**src/rtl/ysyx_22051013_mem_arbiter.sv**
```systemverilog
// ysyx_22051013_mem_arbiter: round-robin share of one AXI bridge port between IC, DC and MMIO requesters
// Ports: clk/rst; ic_* read-only requester; dc_* and mm_* read/write requesters;
// err flags a watchdog-terminated completion; axi_* registered bridge request, axi_valid/axi_rdata bridge answer.
module ysyx_22051013_mem_arbiter #(
  parameter int ADDR_W = 64,
  parameter int DATA_W = 64,
  parameter int TO_CYC = 1024
) (
  input  logic              clk,
  input  logic              rst,
  input  logic              ic_re,
  input  logic [ADDR_W-1:0] ic_addr,
  input  logic [2:0]        ic_size,
  output logic [DATA_W-1:0] ic_rdata,
  output logic              ic_done,
  input  logic              dc_re,
  input  logic              dc_we,
  input  logic [ADDR_W-1:0] dc_addr,
  input  logic [DATA_W-1:0] dc_wdata,
  input  logic [7:0]        dc_mask,
  input  logic [2:0]        dc_size,
  output logic [DATA_W-1:0] dc_rdata,
  output logic              dc_done,
  input  logic              mm_re,
  input  logic              mm_we,
  input  logic [ADDR_W-1:0] mm_addr,
  input  logic [DATA_W-1:0] mm_wdata,
  input  logic [7:0]        mm_mask,
  input  logic [2:0]        mm_size,
  output logic [DATA_W-1:0] mm_rdata,
  output logic              mm_done,
  output logic              err,
  output logic              axi_re,
  output logic              axi_we,
  output logic [ADDR_W-1:0] axi_addr,
  output logic [DATA_W-1:0] axi_wdata,
  output logic [7:0]        axi_mask,
  output logic [2:0]        axi_size,
  input  logic              axi_valid,
  input  logic [DATA_W-1:0] axi_rdata
);
  localparam int CW = TO_CYC > 0 ? $clog2(TO_CYC + 1) : 1;
  typedef enum logic [1:0] {IDLE, BUSY, RESP} state_e;
  state_e            state_q;
  logic [1:0]        id_q, rr_q, n1, n2, gnt;
  logic [2:0]        pend, done_q;
  logic [CW-1:0]     cnt_q;
  logic              err_q, re_q, we_q, tmo, sel_we;
  logic [ADDR_W-1:0] addr_q, sel_addr;
  logic [DATA_W-1:0] wdata_q, sel_wdata;
  logic [7:0]        mask_q, sel_mask;
  logic [2:0]        size_q, sel_size;
  logic [DATA_W-1:0] rdata_q [3];
  assign pend = {mm_re | mm_we, dc_re | dc_we, ic_re};
  // ring IC(0) -> DC(1) -> MM(2); the last granted id has lowest priority
  assign n1 = rr_q == 2'd2 ? 2'd0 : rr_q + 2'd1;
  assign n2 = n1 == 2'd2 ? 2'd0 : n1 + 2'd1;
  assign gnt = pend[n1] ? n1 : pend[n2] ? n2 : rr_q;
  assign sel_we    = gnt == 2'd1 ? dc_we    : gnt == 2'd2 ? mm_we    : 1'b0;
  assign sel_addr  = gnt == 2'd1 ? dc_addr  : gnt == 2'd2 ? mm_addr  : ic_addr;
  assign sel_wdata = gnt == 2'd1 ? dc_wdata : gnt == 2'd2 ? mm_wdata : '0;
  assign sel_mask  = gnt == 2'd1 ? dc_mask  : gnt == 2'd2 ? mm_mask  : 8'hff;
  assign sel_size  = gnt == 2'd1 ? dc_size  : gnt == 2'd2 ? mm_size  : ic_size;
  // cnt_q counts completed BUSY cycles, so the last allowed cycle sees TO_CYC-1
  assign tmo = (TO_CYC != 0) && (cnt_q == CW'(TO_CYC - 1));
  always_ff @(posedge clk) begin
    if (rst) begin
      state_q <= IDLE;
      id_q    <= 2'd0;
      rr_q    <= 2'd0;
      cnt_q   <= '0;
      done_q  <= '0;
      err_q   <= 1'b0;
      re_q    <= 1'b0;
      we_q    <= 1'b0;
      addr_q  <= '0;
      wdata_q <= '0;
      mask_q  <= '0;
      size_q  <= '0;
      rdata_q <= '{default: '0};
    end else begin
      done_q <= '0;
      err_q  <= 1'b0;
      case (state_q)
        IDLE: if (|pend) begin
          re_q    <= ~sel_we;
          we_q    <= sel_we;
          addr_q  <= sel_addr;
          wdata_q <= sel_wdata;
          mask_q  <= sel_mask;
          size_q  <= sel_size;
          id_q    <= gnt;
          rr_q    <= gnt;
          cnt_q   <= '0;
          state_q <= BUSY;
        end
        BUSY: if (axi_valid || tmo) begin
          re_q            <= 1'b0;
          we_q            <= 1'b0;
          done_q[id_q]    <= 1'b1;
          err_q           <= ~axi_valid;
          rdata_q[id_q]   <= axi_valid ? axi_rdata : '0;
          state_q         <= RESP;
        end else begin
          cnt_q <= cnt_q + 1'b1;
        end
        default: state_q <= IDLE;
      endcase
    end
  end
  assign {mm_done, dc_done, ic_done} = done_q;
  assign ic_rdata  = rdata_q[0];
  assign dc_rdata  = rdata_q[1];
  assign mm_rdata  = rdata_q[2];
  assign err       = err_q;
  assign axi_re    = re_q;
  assign axi_we    = we_q;
  assign axi_addr  = addr_q;
  assign axi_wdata = wdata_q;
  assign axi_mask  = mask_q;
  assign axi_size  = size_q;
endmodule

```
**config.mk**
```make
export PLATFORM = asap7
export DESIGN_NAME = ysyx_22051013_mem_arbiter
export DESIGN_NICKNAME = d
export VERILOG_FILES = /design/src/rtl/ysyx_22051013_mem_arbiter.sv
export SDC_FILE = /design/constraint.sdc
export NUM_CORES = 1
export LEC_CHECK = 0
export BUFFER_PORTS_ARGS = -buffer_cell BUFx2_ASAP7_75t_R
export CORE_ASPECT_RATIO = 1.1
export CORE_MARGIN = 3
export CORE_UTILIZATION = 46
export CORNER = BC
export CTS_CLUSTER_SIZE = 28
export DETAILED_ROUTE_END_ITERATION = 16
export PLACE_DENSITY = 0.82
export SYNTH_ARGS = -nofsm -noshare
export SYNTH_HDL_FRONTEND = slang
export SYNTH_SLANG_ARGS = --single-unit
```
**constraint.sdc**
```tcl
# times in ps, capacitances in fF
create_clock -name clk -period 210 [get_ports clk]
set_clock_uncertainty 5 [all_clocks]
set_input_delay 21 -clock clk [delete_from_list [all_inputs] [get_ports clk]]
set_output_delay 21 -clock clk [all_outputs]
set_load 2 [all_outputs]
```
==> results of run 1 <==
-- path summary, 6_finish.rpt --
| kind | start | endpoint | slack (ps) | cells after the start |
|---|---|---|---|---|
| setup / recovery | rr_q[1]$_SDFFE_PP0P_ | axi_wdata[41]$_SDFFE_PP0P_ | -23 | 9 |
| hold / removal | mm_wdata[60] | axi_wdata[60]$_SDFFE_PP0P_ | 0.9 | 4 |
| setup reg to reg | rr_q[1]$_SDFFE_PP0P_ | axi_wdata[41]$_SDFFE_PP0P_ | -23 | 9 |
| hold reg to reg | axi_mask[5]$_SDFFE_PP0P_ | axi_mask[5]$_SDFFE_PP0P_ | 41 | 2 |
-- tightest hold or removal path, stage by stage --
cell	delay, ps
BUFx2	11
BUFx2	13
AO221x1	18
OA211x2	26
-- metal layers --
metal	share of wire, %	up-vias	wire length, um	GRT usage [%]
M1	-	10200	-	-
M2	24	14500	3050	24.6
M3	44	3881	5550	26.0
M4	21	911	2710	11.2
M5	11	22	1390	7.98
M6	0.23	4	29	0.207
M7	0	-	0	0
-- where the power goes --
part / total (W) / switching (W) / internal [W] / leakage (nW)
clock network: 0.00194 / 0.000961 / 0.000975 / 7.59
registers: 0.00303 / 0.000170 / 0.00286 / 57.4
logic: 0.00260 / 0.00120 / 0.00140 / 201
-- timing repair --
item / in CTS / in global routing
hold endpoints to repair: 340 / 138
pin swaps: 6 / 31
endpoints found under the setup margin: 171 / 310
setup buffers: 2 / 21
hold buffers: 579 / 390
cloned: 4 / 23
gates resized for setup: 18 / 103
-- cell type report --
cell class / count / area (sq um) / share of cell area (%)
clock buffer: 26 / 7.06 / 1.76
timing repair buffer: 1881 / 148 / 37.0
multi-input combinational: 1106 / 121 / 30.1
sequential: 352 / 103 / 25.6
clock inverter: 6 / 1.06 / 0.266
inverter: 356 / 15.6 / 3.90
tap: 178 / 5.19 / 1.30
-- registers in the layout, indices dropped and copies added (netlist names) --
register / count
axi_addr: 64
axi_mask: 8
axi_re: 1
axi_size: 3
axi_wdata: 64
axi_we: 1
cnt_q: 11
dc_rdata: 64
done_q: 3
err: 1
ic_rdata: 64
mm_rdata: 64
rr_q: 2
state_q: 2
-- layout by cell type, fill, tap and decap left out, types with 16 or more instances in the layout --
cell      Yosys  final
NAND2x1     136     65
NAND2x2       0     71
DFFHQNx1    352    351
AND2x4        1     22
AO21x1      140    139
BUFx3         2     63
AND2x2      202    180
AO222x2      67     67
OA211x2     194    194
AO221x1      65     65
INVx1       356    354
OR3x1        20     20
BUFx16f       0     16
NOR2x1      141    140
AND4x1       68     68
BUFx2       171   1722
BUFx12f       0     25
BUFx6f        6     57
-- cells by family after synthesis --
group / synth area share [%]
compound gates: 25.0
buf+inv: 11.8
flops: 41.6
simple gates: 21.6
-- metrics by stage --
stage / TNS, ps / std cells / hold slack (ps) / power, W / setup WS, ps
2_1_floorplan: -1231 / 1993 / 20.3 / 0.00435 / -10.7
3_3_place_gp: -667 / 2855 / 34.1 / 0.00494 / -6.87
3_5_place_dp: -1120 / 2855 / 34.2 / 0.00496 / -9.45
4_1_cts: -460 / 3472 / -38.9 / 0.00705 / -6.50
5_1_grt: -4198 / 3905 / -1.49 / 0.00766 / -24.9
6_report: -3032 / 3905 / 0.857 / 0.00757 / -23.2
==> results.rst, run 1 <==
.. list-table::
   :header-rows: 1

   * - Metric
     - Value
   * - Count of final setup violators
     - 297
   * - Count of H-tree levels built during CTS
     - 1
   * - Placement row count
     - 89
   * - Number of clock sinks seen by CTS
     - approximately 350
   * - Critical path class
     - reg -> reg
   * - Iteration-0 DRC count of the detailed router
     - 951
   * - Horizontal die dimension
     - around 28 um
   * - HPWL after detailed placement
     - about 7300 um
   * - Last weighted congestion value of the routability-driven placer
     - around 0.6
   * - DIE AREA
     - roughly 850 sq um
   * - Starting utilization of the core area
     - 46.6%
   * - Final Max Tran Viols
     - 0
   * - Total overflow reported by the global router
     - 0
   * - Chain of cells forming the critical path
     - BUFx3, OR2x2, AO21x2, NAND2x2, BUFx6f, BUFx3, BUFx4f, AO221x1, OA211x2
   * - Top cell type's share of synthesized area
     - 41.6%
   * - Critical path's largest stage delay
     - around 53 ps
   * - Most common cell type on the critical path
     - BUFx3
   * - Iteration count of the initial detailed-routing pass
     - 6
   * - Worst-path maximum fanout
     - 8
   * - Height of the chip
     - slightly above 30 um
   * - Final Core Density
     - 75.7%
   * - Number of buffers created by CTS
     - 19
   * - Post-synthesis instance area
     - about 250 sq um
   * - Final Hold Fails
     - 0
   * - Dominant cells by area after synthesis
     - DFFHQNx1 (42%), OA211x2 (9.2%), AND2x2 (7.2%)
   * - Post-synthesis area per instance
     - between 0.1 and 0.15 sq um
   * - Yosys warning count
     - 1
   * - Netlist cell types
     - 28
   * - Total GRT Usage
     - between 10 and 15%
   * - Average wire length per cell after detail routing
     - 3.26 um
   * - Max Root-Sink Buffers
     - 3
   * - Kind of cell with the highest combined delay on the critical path
     - buffers and inverters
   * - Count of state elements after synthesis
     - between 300 and 400
   * - Total via count in the routed design
     - slightly below 30000
   * - Number of remaining DRC errors
     - 0
   * - Clk pin slew, worst setup/hold paths
     - 17 ps
   * - Nature of the critical path endpoint
     - flop
   * - Clock period minus worst slack
     - roughly 230 ps
   * - Sum of buffers and inverters on the critical path
     - 4
   * - Final Worst Setup Slack
     - -23.2 ps
   * - Post-layout instance area
     - 401 sq um
   * - Layout fillers
     - about 1600
   * - Commonest cells post-synth
     - INVx1 (356), DFFHQNx1 (352), AND2x2 (202)
   * - Cell at the root of the clock tree
     - BUFx8
   * - Worst Path Required
     - 264 ps
   * - Post-Syn Nets
     - ~2400
   * - Endpoint arrival time on the critical path
     - 288 ps
   * - Placed instance area
     - 311 sq um
   * - Gate count after technology mapping
     - around 2000
   * - Seq/Total Area, Yosys
     - about two fifths
   * - Run status
     - complete, but fails checks
   * - Power density relative to cell area
     - 18900 nW/um^2
   * - Violated checks
     - setup timing
   * - Net total in the final layout
     - 4133
   * - Synth async-reset ratio
     - 0%
   * - IO Port Bufs
     - approximately 750
   * - Layout overhead on the synthesized area
     - 62.4%
   * - Via count of the first global-routing pass
     - roughly 24000
   * - Slew Limit Headroom
     - around 33%
   * - Post-synthesis cell type with the largest combined area
     - DFFHQNx1
   * - Fraction of layout cells with a size suffix above 1
     - between 60 and 70%
   * - Highest ir drop seen on vdd
     - approximately 0.017 V
   * - Pin count of the biggest net entering global routing
     - roughly 120
   * - Post-route ant nets
     - 0
   * - RSZ-0062 raised after global routing
     - true
   * - Primary FF master, synth
     - DFFHQNx1
   * - Number of ports placed on the die boundary
     - 754
   * - HP Class
     - in -> reg
   * - TritonCTS clock tree
     - built
   * - Final worst-path cycle share
     - 111%
   * - Leakage dissipation
     - ~270 nW
   * - Antenna Diode Count
     - 0
   * - Maximum clock frequency
     - between 4000 and 5000 MHz
   * - Clock latency reported for the late side of the worst-skew pair
     - 69 ps
   * - Library cell with the highest instance count after synthesis
     - INVx1
   * - Global-route wire length before repair
     - ~15000 um
   * - DRT Wirelength
     - approximately 13000 um
   * - CP max stage cell
     - DFFHQNx2
   * - Type of origin of the critical path
     - flop
   * - Core Box Area
     - about 530 sq um
   * - Pin slew with the least headroom to its limit
     - around 220 ps
   * - Max Cap Viol
     - 0
   * - Vias per cell
     - approximately 7.5
Note: power is estimated with default switching activity, not from simulation.
==> inputs of run 2 (changes only) <==
SETUP_SLACK_MARGIN = 2.0   (was not set)
==> run 2 against run 1 <==
The flow finishes with violations (hold timing, setup timing). Sequential share of layout area decreased by 0.23 points. Global-route usage up 0.68 points. Register-to-register slack barely moved. Cell area up 0.94%. Critical endpoint is now axi_addr[36]$_SDFFE_PP0P_. Largest cell class unchanged.
==> results.rst, run 2 (synthesis results as in run 1) <==
.. list-table::
   :header-rows: 1

   * - Metric
     - Value
   * - IO Port Bufs
     - about 750
   * - Worst r2r path cells
     - 7
   * - DRT Wirelength
     - around 13000 um
   * - Clock period minus worst slack
     - around 230 ps
   * - Slew Limit Headroom
     - 56.1%
   * - Clock latency reported for the late side of the worst-skew pair
     - between 60 and 70 ps
   * - Fraction of layout cells with a size suffix above 1
     - roughly two thirds
   * - Worst hold-check slack
     - -0.724 ps
   * - Layout fillers
     - between 1500 and 2000
   * - Type of origin of the critical path
     - flop
   * - Critical path's largest stage delay
     - approximately 54 ps
   * - Maximum clock frequency
     - ~4300 MHz
   * - Highest ir drop seen on vdd
     - between 0.015 and 0.02 V
   * - Post-route ant nets
     - 0
   * - Placement row count
     - 89
   * - Iteration count of the initial detailed-routing pass
     - 5
   * - Number of buffers created by CTS
     - 19
   * - Layout overhead on the synthesized area
     - 63.9%
   * - Via count of the first global-routing pass
     - 24900
   * - Leakage dissipation
     - between 200 and 300 nW
   * - Number of clock sinks seen by CTS
     - 352
   * - Highest metal layer used by the detailed router
     - M7
   * - Most common library cell in the layout ignoring fill and taps
     - BUFx2
   * - Nature of the critical path endpoint
     - flop
   * - HP Class
     - in -> reg
   * - Net total in the final layout
     - slightly above 4000
   * - Max Root-Sink Buffers
     - 3
   * - Final Worst Setup Slack
     - -23.7 ps
   * - Run status
     - complete, but fails checks
   * - Pin count of the biggest net entering global routing
     - 97
   * - Endpoint arrival time on the critical path
     - slightly below 300 ps
   * - CP max stage cell
     - DFFHQNx2
   * - Sw Pwr
     - around 0.0024 W
   * - Reg-to-Reg End
     - axi_addr[36]$_SDFFE_PP0P_
   * - Last weighted congestion value of the routability-driven placer
     - a little over 0.6
   * - Combinational share of power
     - a little over a third
   * - Global-route wire length before repair
     - between 15000 and 20000 um
   * - Vias per cell
     - just under 8
   * - Worst-path maximum fanout
     - 7
   * - Worst hold start
     - mm_mask[4]
   * - Setup slack on the worst flop-to-flop path
     - -24 ps
   * - Core Box Area
     - 529 sq um
   * - Clk pin slew, worst setup/hold paths
     - 20 ps
   * - Cell at the root of the clock tree
     - BUFx8
   * - RSZ-0062 raised after global routing
     - true
   * - Most frequent cells in the layout
     - BUFx2 (1736), INVx1 (354), DFFHQNx1 (349)
   * - Total overflow reported by the global router
     - 0
   * - Detail Route M3 WL
     - around 5700 um
   * - Pin slew with the least headroom to its limit
     - 140 ps
   * - Kind of cell with the highest combined delay on the critical path
     - compound AO/OA/AOI/OAI gates
   * - TritonCTS clock tree
     - built
   * - Clk network pwr share
     - 25.0%
   * - Sum of buffers and inverters on the critical path
     - 2
   * - DIE AREA
     - around 850 sq um
   * - Critical path class
     - reg -> reg
   * - Final Hold Fails
     - 1
   * - Number of remaining DRC errors
     - 0
   * - Horizontal die dimension
     - about 28 um
   * - Total via count in the routed design
     - between 30000 and 40000
   * - Antenna Diode Count
     - 0
   * - Total GRT Usage
     - between 10% and 20%
   * - Chain of cells forming the critical path
     - OA21x2, AO32x2, BUFx6f, BUFx12f, AND2x2, AO21x1, AO222x2
   * - Worst Path Required
     - approximately 270 ps
   * - Average wire length per cell after detail routing
     - 3.35 um
   * - Switching power share of the total
     - around 31%
   * - Final total negative setup slack
     - -3222 ps
   * - Power density relative to cell area
     - 18800 nW/um^2
   * - HPWL after detailed placement
     - between 7000 and 8000 um
   * - Count of H-tree levels built during CTS
     - 1
   * - Internal cell power
     - 0.00523 W
   * - Final worst-path cycle share
     - 111%
   * - Number of ports placed on the die boundary
     - around 750
   * - M2 layer wirelength in the final routing
     - slightly above 3000 um
   * - Height of the chip
     - a little over 30 um
   * - Final Core Density
     - about 76%
   * - Flop pwr share
     - 40.0%
   * - Iteration-0 DRC count of the detailed router
     - about 1100
   * - Starting utilization of the core area
     - between 40% and 50%
   * - Worst-case hold path end point
     - axi_mask[4]$_SDFFE_PP0P_
   * - Count of final setup violators
     - 303
   * - Violated checks
     - hold timing, setup timing
   * - Cell depth of the worst hold path
     - 6
   * - Max Cap Viol
     - 0
   * - Logic depth of the worst setup path including buffers
     - 7
   * - Routed length on M4
     - about 2800 um
   * - Final Max Tran Viols
     - 0
   * - Post-Place Setup Slack
     - -18.3 ps
   * - Worst reg2reg startpoint
     - rr_q[1]$_SDFFE_PP0P_
==> run 2: changes by cell type in the layout (fill, tap and decap cells not counted), sizes merged <==
cell	previous run	this run
CKINVDC	2	1
INV	360	361
AND2	203	204
AO32	7	8
BUF	1907	1926
==> run 2: cell type report <==
type                            instances  area, sq um  area share [%]
Clock inverter                          6        0.816           0.202
Tap cell                              178         5.19            1.28
Multi-Input combinational cell       1108          122            30.1
Timing Repair Buffer                 1899          151            37.4
Sequential cell                       352          103            25.4
Inverter                              356         15.6            3.86
Clock buffer                           27         6.94            1.72
==> run 2: per-stage QoR <==
| step | hold WS [ps] | instance area (sq um) | instances | total power, W |
|---|---|---|---|---|
| floorplan | 20.3 | 254 | 1993 | 0.00435 |
| global placement | 33.9 | 311 | 2855 | 0.00494 |
| detailed placement | 34.1 | 311 | 2855 | 0.00496 |
| CTS | -27.0 | 371 | 3514 | 0.00715 |
| global route | -4.40 | 404 | 3926 | 0.00768 |
| finish | -0.724 | 404 | 3926 | 0.00760 |
==> run 2: how the worst max path moves through the flow <==
stage,slack [ps],startpoint,to
after floorplan,-11,cnt_q[0]$_SDFFE_PP0P_,mm_rdata[10]$_SDFFE_PP0P_
after global placement,-16,cnt_q[0]$_SDFFE_PP0P_,mm_rdata[1]$_SDFFE_PP0P_
after detailed placement,-18,cnt_q[0]$_SDFFE_PP0P_,mm_rdata[2]$_SDFFE_PP0P_
after CTS,-11,rr_q[1]$_SDFFE_PP0P_,axi_addr[10]$_SDFFE_PP0P_
after global routing,-24,rr_q[1]$_SDFFE_PP0P_,axi_wdata[35]$_SDFFE_PP0P_
final,-24,rr_q[1]$_SDFFE_PP0P_,axi_addr[36]$_SDFFE_PP0P_
==> run 2: power groups by stage <==
| stage | Sequential (W) | Clock (W) | Combinational (W) |
|---|---|---|---|
| CTS | 0.00302 | 0.00187 | 0.00226 |
| detailed placement | 0.00310 | 0 | 0.00186 |
| finish | 0.00304 | 0.00190 | 0.00266 |
| global placement | 0.00309 | 0 | 0.00184 |
| floorplan | 0.00308 | 0 | 0.00127 |
| global route | 0.00304 | 0.00194 | 0.00269 |
==> run 2: repair_timing <==
item,4_1_cts,5_1_grt
pin swaps,45,62
gates resized for setup,75,59
setup buffers,19,11
endpoints found under the setup margin,316,335
hold endpoints to repair,342,139
hold buffers,587,395
cloned,20,8
==> run 2: metal layers <==
layer | GRT usage (%) | vias up
M1 | - | 10200
M7 | 0 | -
M5 | 9.29 | 24
M3 | 27.3 | 4257
M6 | 0.0855 | 6
M2 | 25.8 | 14600
M4 | 10.8 | 1058
==> run 2: worst reg2reg max path, delay by kind of cell, from the launching register on <==
family / cells / stage delay (ps)
AOI/OAI and AO/OA: 4 / 109
buffers and inverters: 2 / 46
DFF: 1 / 54
and+or+nand+nor: 1 / 17
==> inputs of run 3 (changes only) <==
CELL_PAD_IN_SITES_DETAIL_PLACEMENT = 1   (was not set)
CELL_PAD_IN_SITES_GLOBAL_PLACEMENT = 1   (was not set)
CORE_UTILIZATION = 34   (was 46)
PLACE_DENSITY = 0.81   (was 0.82)
clock period = 195 ps   (was 210 ps; I/O delays follow)
==> run 3 against run 2 <==
The flow finishes with violations (setup timing). Cell area grew 5.8%. Global-route usage down 1.1 points. First-iteration DRC count shrank 33%. Largest power group unchanged. Largest cell class unchanged. Clock power increased by 13%. Fmax is 6.0% lower.
==> results.rst, run 3 (synthesis results as in run 1) <==
.. list-table::
   :header-rows: 1

   * - Metric
     - Value
   * - Iteration-0 DRC count of the detailed router
     - 729
   * - Worst Path Required
     - about 250 ps
   * - Critical path's largest stage delay
     - approximately 55 ps
   * - Post-layout instance area
     - roughly 430 sq um
   * - DIE AREA
     - 1090 sq um
   * - Core Box Area
     - 713 sq um
   * - Horizontal die dimension
     - between 30 and 40 um
   * - Global-route wire length before repair
     - 18000 um
   * - Count of H-tree levels built during CTS
     - 1
   * - Chain of cells forming the critical path
     - BUFx3, OR2x2, AO21x1, NAND2x1, BUFx3, AND2x6, BUFx6f, BUFx6f, AO222x2
   * - Clock latency reported for the late side of the worst-skew pair
     - 73 ps
   * - Highest ir drop seen on vdd
     - around 0.01 V
   * - Launch point of the critical path
     - rr_q[1]$_SDFFE_PP0P_
   * - Final cell count without fillers
     - ~4200
   * - IO Port Bufs
     - between 700 and 800
   * - Placed instance area
     - approximately 320 sq um
   * - Last weighted congestion value of the routability-driven placer
     - between 0.6 and 0.7
   * - Max Root-Sink Buffers
     - 3
   * - Type of origin of the critical path
     - flop
   * - Power density relative to cell area
     - a little over 20000 nW/um^2
   * - Final Hold Fails
     - 0
   * - Net total in the final layout
     - 4375
   * - Worst reg2reg startpoint
     - rr_q[1]$_SDFFE_PP0P_
   * - Worst-path maximum fanout
     - 8
   * - Leakage dissipation
     - 289 nW
   * - HP Class
     - in -> reg
   * - Average wire length per cell after detail routing
     - between 3 and 4 um
   * - Final worst-path cycle share
     - 127%
   * - Most common library cell in the layout ignoring fill and taps
     - BUFx2
   * - Grt M3 use
     - between 20% and 30%
   * - Final Max Tran Viols
     - 0
   * - Post-Place Setup Slack
     - -34.6 ps
   * - Number of buffers created by CTS
     - 20
   * - Via count of the first global-routing pass
     - between 20000 and 30000
   * - Total GRT Usage
     - a little over an eighth
   * - Vias per cell
     - between 7 and 8
   * - DRT Wirelength
     - approximately 17000 um
   * - Number of clock sinks seen by CTS
     - approximately 350
   * - M4 GRT Util
     - about a tenth
   * - Slew Limit Headroom
     - 55.6%
   * - Run status
     - complete, but fails checks
   * - Total via count in the routed design
     - between 30000 and 40000
   * - Layout fillers
     - approximately 5600
   * - GRT busiest layer
     - M3
   * - Starting utilization of the core area
     - 34.6%
   * - CP max stage cell
     - DFFHQNx2
   * - Post-route ant nets
     - 0
   * - Antenna Diode Count
     - 0
   * - Max Cap Viol
     - 0
   * - Total overflow reported by the global router
     - 0
   * - Number of remaining DRC errors
     - 0
   * - RSZ-0062 raised after global routing
     - true
   * - Clock period minus worst slack
     - ~250 ps
   * - Final Worst Setup Slack
     - -53.5 ps
   * - Clk pin slew, worst setup/hold paths
     - roughly 28 ps
   * - Nature of the critical path endpoint
     - flop
   * - Violated checks
     - setup timing
   * - Count of final setup violators
     - 347
   * - Fraction of layout cells with a size suffix above 1
     - about two thirds
   * - Most frequent cells in the layout
     - BUFx2 (1903), INVx1 (354), DFFHQNx1 (349)
   * - Worst hold start
     - mm_wdata[37]
   * - Pin count of the biggest net entering global routing
     - between 60 and 70
   * - Maximum clock frequency
     - ~4000 MHz
   * - Worst hold-check slack
     - about 1.7 ps
   * - Height of the chip
     - 34.3 um
   * - Pin slew with the least headroom to its limit
     - ~140 ps
   * - Critical path class
     - reg -> reg
   * - Cell at the root of the clock tree
     - BUFx8
   * - Iteration count of the initial detailed-routing pass
     - 5
   * - TritonCTS clock tree
     - built
   * - Endpoint arrival time on the critical path
     - between 300 and 400 ps
   * - HPWL after detailed placement
     - between 8000 and 9000 um
   * - # placed instances
     - approximately 3000
   * - Placement row count
     - slightly above 100
   * - Number of ports placed on the die boundary
     - ~750
   * - M2 track demand over resource
     - about 24%
   * - Layout overhead on the synthesized area
     - 73.4%
-- run 3: critical path, delay by kind of cell, from the launching register on --
kind	cells	cell delay, ps
AO/OA/AOI/OAI	2	41
buffers and inverters	4	71
flip-flops	1	55
AND/OR/NAND/NOR	3	57
-- run 3: timing repair --
action	CTS	global route
pin swaps	34	58
resized for setup	120	87
endpoints found under the setup margin	342	347
hold buffers	607	540
gates cloned	23	25
endpoints found under the hold margin	341	139
setup buffers	16	39
-- run 3: per-stage QoR --
stage | utilization, % | TNS [ps] | power (W)
global route | 60.0 | -12825 | 0.00870
global placement | 44.3 | -7567 | 0.00539
detailed placement | 44.3 | -8483 | 0.00541
floorplan | - | -5384 | 0.00473
CTS | 53.1 | -7249 | 0.00791
finish | 60.0 | -11456 | 0.00861
-- run 3: power by group --
part | internal, W | total [W] | switching, W
Sequential | 0.00309 | 0.00330 | 0.000211
Combinational | 0.00171 | 0.00318 | 0.00147
Clock | 0.00106 | 0.00214 | 0.00107
Total | 0.00586 | 0.00861 | 0.00276
-- run 3: layer usage --
metal,wire length (um),part of all wire (%)
M2,4560,27
M3,7640,46
M4,2850,17
M5,1520,9.1
M6,39,0.23
M7,42,0.25
-- run 3: worst paths after layout --
check	endpoint	slack, ps	depth (start not counted)
min reg2reg	axi_mask[0]$_SDFFE_PP0P_	42	2
min	axi_wdata[37]$_SDFFE_PP0P_	2	5
max	axi_addr[21]$_SDFFE_PP0P_	-53	9
max reg2reg	axi_addr[21]$_SDFFE_PP0P_	-53	9
-- run 3: area by class of cell --
class	count	area [sq um]	share of cell area (%)
multi-input cells	1107	122	28.5
well taps	258	7.52	1.76
clock buffers	30	7.32	1.71
clock inverters	5	0.773	0.181
repair buffers	2121	172	40.2
inverters	356	15.6	3.65
flip-flops and latches	352	103	24.0
